**src/rtl/duart_pkg.sv**
```systemverilog
// Shared DUART definitions: receive character width, receive FIFO depth
// and the receive entry layout.
package duart_pkg;

  localparam int CHAR_W        = 8;
  localparam int RX_FIFO_DEPTH = 3;

  typedef struct packed {
    logic [CHAR_W-1:0] ch;
    logic              pe;
    logic              fe;
    logic              rb;
  } rx_entry_t;

endpackage

```
**src/rtl/duart_fifo_mem.sv**
```systemverilog
// Receive FIFO entry storage: register array with one write port and an
// asynchronous read port.
module duart_fifo_mem #(
  parameter int DEPTH = 3,
  parameter int WIDTH = 11,
  parameter int AW    = 2
) (
  input  logic             clk,
  input  logic             we,
  input  logic [AW-1:0]    waddr,
  input  logic [WIDTH-1:0] wdata,
  input  logic [AW-1:0]    raddr,
  output logic [WIDTH-1:0] rdata
);

  logic [WIDTH-1:0] mem [DEPTH];

  always_ff @(posedge clk) begin
    if (we) mem[waddr] <= wdata;
  end

  assign rdata = mem[raddr];

endmodule

```
**src/rtl/rx_holding_fifo.sv**
```systemverilog
// DUART receive FIFO with an extra holding stage behind it; pops once per
// bus read access on the falling edge of rd, flags sticky overrun.
module rx_holding_fifo
  import duart_pkg::*;
#(
  parameter int DEPTH  = RX_FIFO_DEPTH,
  parameter int CHAR_W = duart_pkg::CHAR_W
) (
  input  logic              clk,
  input  logic              rst,
  input  logic [CHAR_W-1:0] rx_char,
  input  logic              rx_valid,
  input  logic              rx_pe,
  input  logic              rx_fe,
  input  logic              rx_rb,
  input  logic              rd,
  input  logic              clr_ovr,
  output logic [CHAR_W-1:0] rd_data,
  output logic              st_pe,
  output logic              st_fe,
  output logic              st_rb,
  output logic              rx_rdy,
  output logic              ffull,
  output logic              ovr
);

  localparam int AW = (DEPTH > 1) ? $clog2(DEPTH) : 1;
  localparam int CW = $clog2(DEPTH + 1);
  localparam int EW = CHAR_W + 3;

  typedef struct packed {
    logic [CHAR_W-1:0] ch;
    logic              pe;
    logic              fe;
    logic              rb;
  } entry_t;

  logic [AW-1:0] wptr, rptr, rptr_inc;
  logic [CW-1:0] cnt;
  logic          rd_q, hold_vld;
  entry_t        hold, new_ent, wdata, head, next_head;
  logic [EW-1:0] mem_rdata;
  logic          full, empty, pop, mv_hold, wr_new, we, ld_hold, overrun, load_head;

  function automatic logic [AW-1:0] ptr_inc(input logic [AW-1:0] p);
    return (p == AW'(DEPTH - 1)) ? '0 : p + 1'b1;
  endfunction

  assign new_ent  = '{ch: rx_char, pe: rx_pe, fe: rx_fe, rb: rx_rb};
  assign full     = (cnt == CW'(DEPTH));
  assign empty    = (cnt == '0);
  assign rptr_inc = ptr_inc(rptr);

  // Pop first, then the incoming character: a pop with the holding stage
  // occupied refills the FIFO from it, so a coincident rx_valid lands in
  // the freed holding stage instead of overrunning.
  assign pop      = rd_q & ~rd & ~empty;
  assign mv_hold  = pop & hold_vld;
  assign wr_new   = rx_valid & ~mv_hold & (~full | pop);
  assign we       = mv_hold | wr_new;
  assign wdata    = mv_hold ? hold : new_ent;
  assign ld_hold  = rx_valid & ~wr_new;
  assign overrun  = rx_valid & full & hold_vld & ~pop;

  // New head is the next stored slot, or the entry being written when the
  // FIFO is (or is about to be) down to that single entry.
  assign load_head = (empty & we) | (pop & ((cnt > CW'(1)) | we));
  assign next_head = (pop && (cnt > CW'(1))) ? entry_t'(mem_rdata) : wdata;

  duart_fifo_mem #(
    .DEPTH (DEPTH),
    .WIDTH (EW),
    .AW    (AW)
  ) u_mem (
    .clk   (clk),
    .we    (we & ~rst),
    .waddr (wptr),
    .wdata (wdata),
    .raddr (rptr_inc),
    .rdata (mem_rdata)
  );

  always_ff @(posedge clk) begin
    if (rst) begin
      rd_q     <= 1'b0;
      wptr     <= '0;
      rptr     <= '0;
      cnt      <= '0;
      hold_vld <= 1'b0;
      ovr      <= 1'b0;
      head     <= '0;
    end else begin
      rd_q <= rd;
      if (we)  wptr <= ptr_inc(wptr);
      if (pop) rptr <= rptr_inc;
      if (we & ~pop)      cnt <= cnt + 1'b1;
      else if (pop & ~we) cnt <= cnt - 1'b1;
      if (ld_hold)      hold_vld <= 1'b1;
      else if (mv_hold) hold_vld <= 1'b0;
      if (overrun)      ovr <= 1'b1;
      else if (clr_ovr) ovr <= 1'b0;
      if (load_head) head <= next_head;
    end
  end

  always_ff @(posedge clk) begin
    if (ld_hold) hold <= new_ent;
  end

  assign rd_data = head.ch;
  assign st_pe   = head.pe;
  assign st_fe   = head.fe;
  assign st_rb   = head.rb;
  assign rx_rdy  = ~empty;
  assign ffull   = full;

endmodule
```
**config.mk**
```make
export PLATFORM = ihp-sg13g2
export DESIGN_NAME = rx_holding_fifo
export DESIGN_NICKNAME = d
export VERILOG_FILES = /design/src/rtl/duart_pkg.sv /design/src/rtl/duart_fifo_mem.sv /design/src/rtl/rx_holding_fifo.sv
export SDC_FILE = /design/constraint.sdc
export NUM_CORES = 1
export LEC_CHECK = 0
export ABC_CLOCK_PERIOD_IN_PS = 1650
export BUFFER_PORTS_ARGS = -buffer_cell sg13g2_buf_2
export CAP_MARGIN = 20
export CORE_MARGIN = 22
export CORE_UTILIZATION = 40
export DETAILED_ROUTE_END_ITERATION = 6
export PLACE_DENSITY_LB_ADDON = 0.25
export SLEW_MARGIN = 5
export SYNTH_ARGS = -nofsm -noshare
export SYNTH_HDL_FRONTEND = slang
export SYNTH_SLANG_ARGS = --single-unit
```
**constraint.sdc**
```tcl
create_clock -name clk -period 1.65 [get_ports clk]
set_clock_uncertainty 0.2 [all_clocks]
set_input_delay 0.33 -clock clk [delete_from_list [all_inputs] [get_ports clk]]
set_output_delay 0.33 -clock clk [all_outputs]
set_load 0.1 [all_outputs]
```
* Word-level counts from Yosys, hierarchy flattened
Memories as Yosys holds them, arrays and structs flattened.
Cells that the tools add are included.
** Word-level totals
- Register bits after elaboration :: 31
- RAM bits :: 33
- Input bits :: 16
- Word-level logic and storage cells :: 66
- Memories kept :: 1
** Memory list
- u_mem.mem :: depth 3, width 11, read ports 1, clocked after memory_dff 0, write ports 1, RTL line duart_fifo_mem.sv:16 : logic [WIDTH-1:0] mem [DEPTH];
** Cells by class
- Add/subtract/negate cells :: 4
- $lt $le $gt $ge :: 1
- Eq/ne operators :: 3
- Multiplexer cells :: 12
- Bitwise operators :: 26
- Reductions and logical operators :: 5
** Operator list (number)
- 2-to-1 mux 11 bit :: 2
- bitwise AND 1 bit :: 14
- 2-to-1 mux 2 bit :: 4
- NOT 1 bit :: 8
- adder 2 x 1 -> 2 bit (second input constant) :: 3
- == test 2 bit (second input constant) :: 3
- 2-to-1 mux 1 bit :: 6
- nonzero test 2 bit :: 3
- bitwise OR 1 bit :: 4
- > comparator 2 x 1 -> 1 bit (second input constant) :: 1
- zero test 2 bit :: 1
- subtractor 2 x 1 -> 2 bit (second input constant) :: 1
- logical AND 1 bit :: 1

* Logic depth before layout (Yosys ltp)
Gate-level depths: netlist of the first run.
- Depth after elaboration :: 12
- Depth in mapped cells :: 7
- Depth with buffers taken out :: 5

* By module
From an unflattened synthesis of the first run, not the netlist that was laid out.
** Unflattened totals
- Cells, all modules :: 324
- Area total of the unflattened synthesis :: 6036.5 µm²
** By module, submodules not included
- rx_holding_fifo :: times used 1, cells each 202, area each 3305.8 µm², sequential area each 1518.7 µm²
- duart_fifo_mem :: times used 1, cells each 122, area each 2730.7 µm², sequential area each 1616.6 µm²

* Worst setup path after synthesis of the first run
Ideal clock, no wire load.
- Kind :: reg-to-reg
- Start point :: register cnt[1]
- End point :: memory u_mem.mem[0][10]
- Data arrival time :: 1088 ps
- Data required time :: 1328 ps
- Slack :: 241 ps
- Cell stages (with the launch flop) :: 8
- Cell sequence :: dfrbpq_1 -> buf_16 -> nor2_2 -> inv_4 -> a21oi_2 -> nor4_2 -> buf_8 -> mux2_1
** Between the ends
- Word-level cells in the longest chain between the ends :: 11
- Elaborated cells on any way between the ends :: 15
** Ends and longest elaborated chain
- start: declaration :: RTL line rx_holding_fifo.sv:39 : logic [CW-1:0] cnt;
- start signal: assignment :: RTL line rx_holding_fifo.sv:96 : if (we & ~pop) cnt <= cnt + 1'b1;
- start signal: assignment :: RTL line rx_holding_fifo.sv:97 : else if (pop & ~we) cnt <= cnt - 1'b1;
- zero test 2 bit (*) :: RTL line rx_holding_fifo.sv:51 : assign empty = (cnt == '0);
- NOT 1 bit (*)
- via rx_rdy :: RTL line rx_holding_fifo.sv:22 : output logic rx_rdy,
- bitwise AND 1 bit (*) :: RTL line rx_holding_fifo.sv:57 : assign pop = rd_q & ~rd & ~empty;
- bitwise AND 1 bit :: RTL line rx_holding_fifo.sv:58 : assign mv_hold = pop & hold_vld;
- NOT 1 bit :: RTL line rx_holding_fifo.sv:59 : assign wr_new = rx_valid & ~mv_hold & (~full | pop);
- bitwise AND 1 bit (2 in series) :: RTL line rx_holding_fifo.sv:59
- bitwise OR 1 bit :: RTL line rx_holding_fifo.sv:60 : assign we = mv_hold | wr_new;
- bitwise AND 1 bit :: RTL line rx_holding_fifo.sv:76 : .we (we & ~rst),
- 2-to-1 mux 1 bit :: RTL line duart_fifo_mem.sv:19 : if (we) mem[waddr] <= wdata;
- 2-to-1 mux 1 bit (implied by the code) :: RTL line duart_fifo_mem.sv:19
- end: declaration :: RTL line duart_fifo_mem.sv:16
Mark *: on every way through the listed nets, which the timed path passes. The rest lies on a longest branch.

* Worst setup path in the final report of the first run
- Start point :: input port rd
- End point :: register head, in the netlist rd_data[2]
** Between the ends
- Word-level cells in the longest chain between the ends :: 11
- Elaborated cells on any way between the ends :: 16
** Ends and longest elaborated chain
- start: declaration :: RTL line rx_holding_fifo.sv:16 : input logic rd,
- NOT 1 bit (*) :: RTL line rx_holding_fifo.sv:57
- bitwise AND 1 bit (*) (2 in series) :: RTL line rx_holding_fifo.sv:57
- bitwise AND 1 bit :: RTL line rx_holding_fifo.sv:58
- NOT 1 bit :: RTL line rx_holding_fifo.sv:59
- bitwise AND 1 bit (2 in series) :: RTL line rx_holding_fifo.sv:59
- bitwise OR 1 bit :: RTL line rx_holding_fifo.sv:60
- bitwise OR 1 bit :: RTL line rx_holding_fifo.sv:67 : assign load_head = (empty & we) | (pop & ((cnt > CW'(1)) | we));
- bitwise AND 1 bit :: RTL line rx_holding_fifo.sv:67
- bitwise OR 1 bit :: RTL line rx_holding_fifo.sv:67
- end signal: assignment :: RTL line rx_holding_fifo.sv:102 : if (load_head) head <= next_head;
- end: declaration :: RTL line rx_holding_fifo.sv:41 : entry_t hold, new_ent, wdata, head, next_head;
Mark *: on every way between the ends. The rest lies on a longest branch, timed or not.
A chain may end at the register's enable or synchronous reset.

==> results by group, run 1 <==
Placed design
  – Post-DP HPWL: 7911 um
  – Port bufs: 29
  – Placer's final routability congestion estimate: 0.4887
  – Placed Cells: 379

Logic synthesis
  – Synth top area share: 52.91%
  – Seq cells post-synth: 64
  – Unique masters post-synth: 30
  – Mapped cell area: 0.005926 mm2
  – Gate Count Post-Synth: 279
  – Synth area leader: dfrbpq_1
  – Synth top area cells: dfrbpq_1 53%, mux2_1 24%, a21oi_1 3.4%, a221oi_1 2.7%, nor4_1 2.4%
  – Sequential fraction of the synthesis area: 52.91%
  – Synthesis Warnings: 1
  – Avg Cell Area, Syn: 21.24 um2

Drt
  – Via count: 2396
  – DRC viols: 0
  – Routed WL per cell: 25.94 um
  – Antenna Violating Nets Remaining: 0
  – TritonRoute pass-1 iters: 4
  – Routed WL: 10580 um
  – DR iter-0 viols: 98
  – DR vias/cell: 5.873
  – DR WL Metal3: 4546 um
  – Routed Metal4 length: 382 um
  – DRT Metal2 WL: 5651 um

Clock network
  – CTS Buf Count: 17
  – # Post-CTS Setup Buffers: 0
  – TritonCTS clock tree: done
  – Clk Latency, worst-skew pair: 0.33 ns
  – Clock tree buffer depth: 2
  – Sink Count: 64
  – Root Driver: buf_4
  – H-tree depth: 4
  – Clk pin slew, worst setup/hold paths: 0.03 ns

Die
  – Die area: 0.02746 mm2
  – Well-Tap Cells: 0
  – Io pins: 30
  – Initial Utilization: 40.34%
  – Core Box Area: 0.01469 mm2
  – DIE HEIGHT: 165.7 um
  – DIE WIDTH: 165.7 um
  – Num rows: 32

STA
  – Final setup fails: 0
  – Max_slew headroom: 90.33%
  – Minimum hold slack: 0.02235 ns
  – Achievable frequency: 613.5 MHz
  – Slew Viols, Final: 0
  – Fin crit period: 1.630 ns
  – Hold Vio Cnt, Final: 0
  – Max-fanout violation count: 1
  – Slew @ Worst Pin: 0.2425 ns
  – Final worst path period share: 98.79%

Global routing
  – GR Overflow Total: 0
  – Vias in the first global route: 2519
  – First-pass GRT wire length: 16340 um
  – Pin count of the biggest net entering global routing: 17
  – Antenna violations before repair: 0
  – GRT Overall Usage: 5.277%

Pwr
  – Leakage: 505.2 nW
  – Peak VDD IR: 6.408 mV
  – Pwr/cell area: 578.2 mW/mm2

Cells and area
  – Area of the multi-input gates: 0.002428 mm2
  – Net count, final: 426
  – Area delta synth->final: 22.66%
  – FF/Latch Area: 0.003135 mm2
  – Share of cells above drive strength 1: 16.42%
  – Fin cells: 408
  – Antenna diodes: 0
  – Fill count: 834

Worst setup path
  – Worst setup EP type: register
  – Critical Setup Path Class: in2reg
  – Origin of the worst setup path: rd
  – CP required: 1.65 ns
  – Reg-to-Reg Start: cnt[1]$_SDFFE_PP0P_
  – Critical Path AT: 1.63 ns
  – CP startpoint kind: input pin
  – Max FO, Critical Path: 8

Outcome
  – Status: finished with violations
  – Failing checks: fanout limit

Hold path
  – Min-delay src: rx_rb
  – HP Class: in2reg

Flow run
  – Max Cap Viol: 0
cells in the mapped netlist:
library cell / number
nand3_1: 2
nand4_1: 1
nor2_2: 1
nor2b_1: 2
nor2_1: 4
or3_1: 1
nand2b_1: 4
nand2_1: 8
buf_8: 4
inv_4: 1
nor2b_2: 1
nor4_2: 2
or2_1: 2
nor3_1: 1
inv_1: 17
mux2_1: 77
dfrbpq_1: 64
or4_1: 2
tiehi: 1
buf_2: 4
nor3_2: 1
buf_16: 1
and2_1: 1
a221oi_1: 11
a21oi_1: 22
a21oi_2: 2
a22oi_1: 2
nor4_1: 13
buf_1: 12
o21ai_1: 15
routing by layer:
| layer | share of wire [%] | vias to the layer above | GRT usage (%) |
|---|---|---|---|
| Metal2 | 53 | 1084 | 13.34 |
| Metal1 | - | 1262 | - |
| Metal4 | 3.6 | 2 | 0 |
| Metal3 | 43 | 48 | 8.352 |
| Metal5 | 0.0095 | - | 0 |
through the flow:
step	setup TNS (ns)	utilization, %	total power, mW	instance area (um2)	setup WS [ns]
detailed placement	0	45.36	3.055	6662	0.07502
global route	-0.0004814	49.48	4.359	7268	-0.0004814
CTS	0	48.69	4.231	7152	0.02299
global placement	0	45.36	3.046	6662	0.1052
finish	0	49.48	4.202	7268	0.01990
floorplan	0	-	2.927	6383	0.2406
cell families after synthesis:
family	count (synthesis)	share of synthesized area (%)
multiplexers	77	23.58
buffers and inverters	39	6.185
AO/OA/AOI/OAI	52	9.215
flip-flops	64	52.91
other	1	0.1225
AND/OR/NAND/NOR	46	7.992
layout make-up:
class / count / share of cell area, %
sequential: 64 / 43.14
multi-input combinational: 175 / 33.40
timing repair buffer: 70 / 10.26
tie: 64 / 6.390
clock buffer: 17 / 5.392
inverter: 18 / 1.423
flip-flops by register name, indices dropped and copies added, names as in the netlist, 2 cells and up:
register,flops
u_mem.mem,33
hold,11
rd_data,8
cnt,2
rptr,2
wptr,2
power breakdown:
group          switching (mW)  total, mW  internal [mW]
clock network           0.418       1.15          0.728
logic                   0.268      0.530          0.263
registers              0.0950       2.53           2.43
critical path, stage by stage:
cell and delay, ns:
dlygate4sd3_1 0.36, buf_2 0.09, nand2b_1 0.14, buf_1 0.17
buf_1 0.18, nor4_1 0.18, a221oi_1 0.09, a21oi_1 0.09
worst paths after layout:
| path | end | slack [ns] | depth (start not counted) |
|---|---|---|---|
| setup / recovery | rd_data[2]$_SDFFE_PP0P_ | 0.02 | 8 |
| hold / removal | hold[0]$_DFFE_PP_ | 0.02 | 2 |
| setup reg to reg | u_mem.mem[1][4]$_DFFE_PP_ | 0.18 | 6 |
| hold reg to reg | ovr$_SDFFE_PP0P_ | 0.10 | 2 |
timing repair:
action / 4_1_cts / 5_1_grt
hold endpoints to repair: 7 / 6
resized for setup: 0 / 3
hold buffers: 6 / 6
endpoints found under the setup margin: 0 / 3
layout by cell type (no fill, tap or decap), types with 8 or more instances in the layout:
cell type,netlist,routed
buf_1,12,17
inv_1,17,17
o21ai_1,15,15
buf_8,4,19
a21oi_1,22,22
buf_2,4,36
dfrbpq_1,64,64
dlygate4sd3_1,0,12
nand2_1,8,8
tiehi,1,64
mux2_1,77,77
nor4_1,13,12
a221oi_1,11,11
No activity file was read; power rests on OpenSTA's default activity.
==> run 2: changes to the inputs <==
--- a/config.mk
+++ b/config.mk
@@ -5,7 +5,7 @@
 export SDC_FILE = /design/constraint.sdc
 export NUM_CORES = 1
 export LEC_CHECK = 0
-export ABC_CLOCK_PERIOD_IN_PS = 1650
+export ABC_CLOCK_PERIOD_IN_PS = 1930
 export BUFFER_PORTS_ARGS = -buffer_cell sg13g2_buf_2
 export CAP_MARGIN = 20
 export CORE_MARGIN = 22
==> constraint.sdc (replaced) <==
create_clock -name clk -period 1.93 [get_ports clk]
set_clock_uncertainty 0.2 [all_clocks]
set_input_delay 0.386 -clock clk [delete_from_list [all_inputs] [get_ports clk]]
set_output_delay 0.386 -clock clk [all_outputs]
set_load 0.1 [all_outputs]
==> results by group, run 2 (synthesis results as in run 1) <==
Global routing
  – Antenna violations before repair: 0 (unchanged)
  – Vias in the first global route: 2492 (was 2519)
  – Pin count of the biggest net entering global routing: 17 (unchanged)
  – GRT Overall Usage: 5.238% (was 5.277%)
  – GR Overflow Total: 0 (unchanged)
  – First-pass GRT wire length: 16030 um (was 16340 um)

Worst setup path
  – Worst-case reg-to-reg path depth: 6 (unchanged)
  – Crit-path cells: nand2_1 > inv_1 > buf_2 (was dlygate4sd3_1 > buf_2 > nand2b_1 > buf_1 > buf_1 > nor4_1 > a221oi_1 > a21oi_1)
  – Worst setup EP type: output port (was register)
  – CP peak stage delay: 0.24 ns (was 0.36 ns)
  – Max FO, Critical Path: 6 (was 8)
  – Critical Setup Path Class: reg2out (was in2reg)
  – Crit path max-delay cell type: dfrbpq_1 (was dlygate4sd3_1)
  – CP startpoint kind: register (was input pin)
  – Worst path bufs/invs: 2 (was 4)
  – Critical Path AT: 0.97 ns (was 1.63 ns)
  – CP delay by family, top: buffers and inverters (unchanged)
  – CP required: 1.34 ns (was 1.65 ns)
  – Critical path depth: 3 (was 8)

Pwr
  – Peak VDD IR: 4.806 mV (was 6.408 mV)
  – Leakage: 514.5 nW (was 505.2 nW)
  – Pwr/cell area: 507.2 mW/mm2 (was 578.2 mW/mm2)
  – Power Total: 3.565 mW (was 4.202 mW)

Die
  – Num rows: 32 (unchanged)
  – Io pins: 30 (unchanged)
  – DIE WIDTH: 165.7 um (unchanged)
  – Initial Utilization: 40.34% (unchanged)
  – DIE HEIGHT: 165.7 um (unchanged)
  – Well-Tap Cells: 0 (unchanged)
  – Die area: 0.02746 mm2 (unchanged)
  – Core Box Area: 0.01469 mm2 (unchanged)

STA
  – Slew @ Worst Pin: 0.3401 ns (was 0.2425 ns)
  – Max-fanout violation count: 1 (unchanged)
  – TNS Setup: 0 ns (unchanged)
  – Hold Vio Cnt, Final: 0 (unchanged)
  – Final worst path period share: 80.63%
  – Achievable frequency: 642.6 MHz
  – Final setup fails: 0 (unchanged)
  – RSZ-0062 raised after global routing: false
  – Max_slew headroom: 86.44% (was 90.33%)
  – Slew Viols, Final: 0 (unchanged)
  – Fin crit period: 1.556 ns

Cells and area
  – Antenna diodes: 0 (unchanged)
  – Biggest register: u_mem.mem (unchanged)
  – Area delta synth->final: 18.62% (was 22.66%)
  – Most frequent cells in the layout: 77 x mux2_1, 64 x dfrbpq_1, 64 x tiehi (unchanged)
  – Most common cell after layout, fill and taps aside: mux2_1 (unchanged)
  – Share of cells above drive strength 1: 14.82% (was 16.42%)
  – Net count, final: 416 (was 426)
  – Max reg flops: 33 (unchanged)

Clock network
  – Root Driver: buf_4 (unchanged)
  – Sink Count: 64 (unchanged)
  – Clk pin slew, worst setup/hold paths: 0.03 ns (about the same)
  – # Post-CTS Setup Buffers: 0 (unchanged)
  – TritonCTS clock tree: done (unchanged)
  – CTS Buf Count: 17 (unchanged)
  – Clock tree buffer depth: 2 (unchanged)
  – Clk Latency, worst-skew pair: 0.34 ns (was 0.33 ns)
  – H-tree depth: 4 (unchanged)

Drt
  – Routed WL: 10240 um (was 10580 um)
  – Antenna Violating Nets Remaining: 0 (unchanged)
  – Via count: 2278 (was 2396)
  – DRC viols: 0 (unchanged)
  – DR vias/cell: 5.724 (was 5.873)
  – TritonRoute pass-1 iters: 4 (unchanged)
  – DR iter-0 viols: 90 (was 98)
  – Routed WL per cell: 25.72 um (was 25.94 um)

Placed design
  – Port bufs: 29 (unchanged)
  – Placer's final routability congestion estimate: 0.4893 (was 0.4887)
  – Post-DP HPWL: 7822 um (was 7911 um)

Outcome
  – Failing checks: fanout limit (unchanged)
  – Status: finished with violations (unchanged)

Flow run
  – Max Cap Viol: 0 (unchanged)

Hold path
  – HP Class: in2reg (unchanged)
  – Worst Hold Depth: 2 (unchanged)
[run 2: cell types whose count changed in the layout (fill, tap and decap cells not counted)]
cell	previous run	this run
buf_8	19	16
buf_1	17	25
nor4_2	3	2
buf_2	36	32
nor4_1	12	13
dlygate4sd3_1	12	1
[run 2: cell type report]
type                            instances  area [um2]
Multi-Input combinational cell        175        2417
Inverter                               18       103.4
Sequential cell                        64        3135
Tie cell                               64       464.5
Clock buffer                           17       391.9
Timing Repair Buffer                   60       517.1
Fill cell                             864        7660
[run 2: routing by layer]
| metal | track usage, % | share of wire (%) | vias to the layer above | wire (um) |
|---|---|---|---|---|
| Metal5 | 0 | 0 | - | 0 |
| Metal1 | - | - | 1240 | - |
| Metal2 | 13.55 | 57 | 1032 | 5844 |
| Metal4 | 0 | 0.22 | 0 | 23 |
| Metal3 | 8.054 | 43 | 6 | 4368 |
[run 2: final timing paths]
| check | start | end | slack [ns] |
|---|---|---|---|
| worst max-delay path | cnt[1]$_SDFFE_PP0P_ | ffull | 0.37 |
| worst min-delay path | rd | rd_q$_SDFF_PP0_ | 0.03 |
| worst max register to register | cnt[1]$_SDFFE_PP0P_ | u_mem.mem[2][4]$_DFFE_PP_ | 0.43 |
| worst min register to register | ovr$_SDFFE_PP0P_ | ovr$_SDFFE_PP0P_ | 0.10 |
[run 2: where the power goes]
part           switching [mW]  internal (mW)  total [mW]
registers              0.0750           2.08        2.15
clock network           0.356          0.623       0.980
logic                   0.223          0.210       0.433
[run 2: worst reg2reg max path, delay by kind of cell (launching register included)]
family,cells,stage delay [ns]
simple gates,2,0.33
flops,1,0.24
compound gates,1,0.12
mux,1,0.20
buf+inv,2,0.29
[run 2: timing repair]
action | in CTS | in global routing
hold buffers | 1 | 0
gates resized for setup | 0 | 0
hold endpoints to repair | 1 | 0
[run 2: metrics by stage]
step | util [%] | instances | setup slack [ns] | hold WS (ns) | cell area [um2]
3_5_place_dp | 45.07 | 380 | 0.2597 | 0.1041 | 6621
4_1_cts | 47.85 | 398 | 0.3397 | 0.02159 | 7029
3_3_place_gp | 45.07 | 380 | 0.2510 | 0.09405 | 6621
5_1_grt | 47.85 | 398 | 0.2760 | 0.01073 | 7029
2_1_floorplan | - | 342 | 0.4668 | 0.08844 | 6383
6_report | 47.85 | 398 | 0.3738 | 0.02808 | 7029
==> run 3: changes to the inputs <==
--- a/config.mk
+++ b/config.mk
@@ -5,7 +5,7 @@
 export SDC_FILE = /design/constraint.sdc
 export NUM_CORES = 1
 export LEC_CHECK = 0
-export ABC_CLOCK_PERIOD_IN_PS = 1930
+export ABC_CLOCK_PERIOD_IN_PS = 1300
 export BUFFER_PORTS_ARGS = -buffer_cell sg13g2_buf_2
 export CAP_MARGIN = 20
 export CORE_MARGIN = 22
==> constraint.sdc (replaced) <==
create_clock -name clk -period 1.3 [get_ports clk]
set_clock_uncertainty 0.2 [all_clocks]
set_input_delay 0.26 -clock clk [delete_from_list [all_inputs] [get_ports clk]]
set_output_delay 0.26 -clock clk [all_outputs]
set_load 0.1 [all_outputs]
==> results by group, run 3 (synthesis results as in run 1) <==
Outcome
  – Status: finished with violations (unchanged)
  – Failing checks: fanout limit, setup timing (was fanout limit)

Global routing
  – GR Overflow Total: 0 (unchanged)
  – Pin count of the biggest net entering global routing: 17 (unchanged)
  – First-pass GRT wire length: 17760 um (was 16030 um)
  – Vias in the first global route: 2761 (was 2492)
  – Antenna violations before repair: 0 (unchanged)
  – GRT Overall Usage: 5.737% (was 5.238%)

STA
  – Hold Vio Cnt, Final: 0 (unchanged)
  – Slew @ Worst Pin: 0.2169 ns (was 0.3401 ns)
  – Fin crit period: 1.337 ns
  – Achievable frequency: 747.8 MHz
  – RSZ-0062 raised after global routing: true (was false)
  – Final worst path period share: 102.9%
  – Post-route setup slack: -0.03724 ns (was 0.3738 ns)
  – Slew Viols, Final: 0 (unchanged)
  – TNS Setup: -0.4976 ns (was 0 ns)
  – Final setup fails: 29 (was 0)
  – Minimum hold slack: 0.07948 ns (was 0.02808 ns)
  – Max_slew headroom: 91.35% (was 86.44%)
  – Max-fanout violation count: 1 (unchanged)

Cells and area
  – Share of cells above drive strength 1: 22.34% (was 14.82%)
  – Area delta synth->final: 35.27% (was 18.62%)
  – Max reg flops: 33 (unchanged)
  – Most frequent cells in the layout: 77 x mux2_1, 64 x tiehi, 60 x dfrbpq_1 (was 77 x mux2_1, 64 x dfrbpq_1, 64 x tiehi)
  – Antenna diodes: 0 (unchanged)
  – Most common cell after layout, fill and taps aside: mux2_1 (unchanged)
  – Net count, final: 464 (was 416)
  – Biggest register: u_mem.mem (unchanged)

Die
  – Num rows: 32 (unchanged)
  – DIE WIDTH: 165.7 um (unchanged)
  – Initial Utilization: 40.34% (unchanged)
  – Core Box Area: 0.01469 mm2 (unchanged)
  – Well-Tap Cells: 0 (unchanged)
  – Io pins: 30 (unchanged)
  – DIE HEIGHT: 165.7 um (unchanged)
  – Die area: 0.02746 mm2 (unchanged)

Hold path
  – Hold Path Sink: rptr[1]$_SDFFE_PP0P_ (was rd_q$_SDFF_PP0_)
  – Worst Hold Depth: 5 (was 2)
  – Min-delay src: rd (unchanged)
  – HP Class: in2reg (unchanged)

Drt
  – DR vias/cell: 5.492 (was 5.724)
  – DR iter-0 viols: 123 (was 90)
  – Via count: 2532 (was 2278)
  – Antenna Violating Nets Remaining: 0 (unchanged)
  – Routed Metal4 length: 229 um (was 23 um)
  – Routed WL per cell: 24.09 um (was 25.72 um)
  – TritonRoute pass-1 iters: 5 (was 4)
  – DR WL Metal3: 4771 um (was 4368 um)
  – DRT Metal2 WL: 6107 um (was 5844 um)
  – Routed WL: 11110 um (was 10240 um)
  – DRC viols: 0 (unchanged)

Placed design
  – Placer's final routability congestion estimate: 0.4810 (was 0.4893)
  – Post-DP HPWL: 8141 um (was 7822 um)
  – Port bufs: 29 (unchanged)

Clock network
  – Root Driver: buf_4 (unchanged)
  – Sink Count: 64 (unchanged)
  – Clk Latency, worst-skew pair: 0.34 ns (about the same)
  – CTS Buf Count: 17 (unchanged)
  – Clock tree buffer depth: 2 (unchanged)
  – TritonCTS clock tree: done (unchanged)
  – Clk pin slew, worst setup/hold paths: 0.03 ns (about the same)
  – H-tree depth: 4 (unchanged)

Worst setup path
  – CP required: 0.84 ns (was 1.34 ns)
  – Critical Setup Path Class: reg2out (unchanged)
  – Critical Path AT: 0.88 ns (was 0.97 ns)
  – CP peak stage delay: 0.20 ns (was 0.24 ns)
  – Crit path max-delay cell type: dfrbpq_2 (was dfrbpq_1)
  – Reg-to-Reg Start: cnt[0]$_SDFFE_PP0P_ (was cnt[1]$_SDFFE_PP0P_)
  – CP delay by family, top: buffers and inverters (unchanged)
  – CP startpoint kind: register (unchanged)
  – Worst path bufs/invs: 4 (was 2)
  – Worst setup EP type: output port (unchanged)
  – R2R Setup Slk: -0.03 ns (was 0.43 ns)
  – Crit-path cells: buf_2 > nand2_2 > buf_1 > inv_2 > buf_16 (was nand2_1 > inv_1 > buf_2)
  – Worst-case reg-to-reg path depth: 7 (was 6)
  – Worst r2r dst: u_mem.mem[0][2]$_DFFE_PP_ (was u_mem.mem[2][4]$_DFFE_PP_)
  – Max FO, Critical Path: 3 (was 6)

Pwr
  – Combinational power share: 13.2% (was 12.1%)
  – Pwr/cell area: 698.4 mW/mm2 (was 507.2 mW/mm2)
  – Seq pwr share: 57.2% (was 60.4%)
  – Internal power of the cells: 4.523 mW (was 2.910 mW)
  – P_sw: 1.075 mW (was 654.0 uW)
  – Clock network power share: 29.6% (was 27.5%)
  – Peak VDD IR: 17.74 mV (was 4.806 mV)
  – Leakage: 481.3 nW (was 514.5 nW)
  – Net Sw Frac: 19.20% (was 18.35%)

Flow run
  – Max Cap Viol: 0 (unchanged)
[run 3: cell count changes in the layout (fill, tap and decap cells not counted), sizes merged]
| cell | previous run | this run |
|---|---|---|
| dlygate4sd2 | 0 | 1 |
| buf | 76 | 125 |
| dlygate4sd3 | 1 | 14 |
[run 3: what timing repair did]
| item | CTS | global route |
|---|---|---|
| endpoints found under the hold margin | 19 | 0 |
| hold buffers | 15 | 0 |
| endpoints found under the setup margin | 20 | 60 |
| cloned | 0 | 0 |
| resized for setup | 8 | 17 |
| setup buffers | 6 | 11 |
| pin swaps | 3 | 12 |
[run 3: worst max path at each step]
stage | endpoint | cells after the start | slack [ns] | startpoint
after floorplan | u_mem.mem[1][10]$_DFFE_PP_ | 7 | -0.06 | cnt[1]$_SDFFE_PP0P_
after global placement | rd_data[1]$_SDFFE_PP0P_ | 6 | -0.1 | rd
after detailed placement | rd_data[5]$_SDFFE_PP0P_ | 7 | -0.12 | rd
after CTS | ffull | 5 | -0.05 | cnt[0]$_SDFFE_PP0P_
after global routing | u_mem.mem[0][3]$_DFFE_PP_ | 7 | -0.12 | cnt[0]$_SDFFE_PP0P_
final | ffull | 5 | -0.04 | cnt[0]$_SDFFE_PP0P_
[run 3: worst reg2reg max path: cells and delay by family, from the launching register on]
kind / cells / stage delay, ns
buf+inv: 3 / 0.32
compound gates: 1 / 0.09
flops: 1 / 0.19
simple gates: 2 / 0.26
mux: 1 / 0.16
[run 3: per-layer routing]
metal,vias to the layer above,share of wire [%],track usage [%]
Metal3,34,43,8.750
Metal1,1351,-,-
Metal2,1147,55,14.87
Metal4,0,2.1,0.06514
Metal5,-,0,0
[run 3: cell type report]
class | instances | area (um2)
tie cells | 64 | 464.5
repair buffers | 108 | 1352
flip-flops and latches | 64 | 3143
clock buffers | 32 | 500.8
inverters | 18 | 112.5
multi-input cells | 175 | 2444
fillers | 778 | 6673
[run 3: power by group through the flow]
stage,registers [mW],clock network (mW),logic [mW]
after global routing,3.23,1.78,0.798
after floorplan,3.30,0,0.420
after global placement,3.22,0,0.677
after detailed placement,3.23,0,0.680
after CTS,3.20,1.69,0.725
final,3.20,1.66,0.739
[run 3: per-stage QoR]
stage                     setup WS [ns]  instances  util [%]  power [mW]  area [um2]
after floorplan                -0.05819        342         -       3.719        6407
after global placement         -0.09981        402     47.86       3.898        7031
after detailed placement        -0.1210        402     47.86       3.909        7031
after CTS                      -0.04800        454     53.62       5.616        7876
after global routing            -0.1238        461     54.57       5.808        8016
final                          -0.03724        461     54.57       5.598        8016
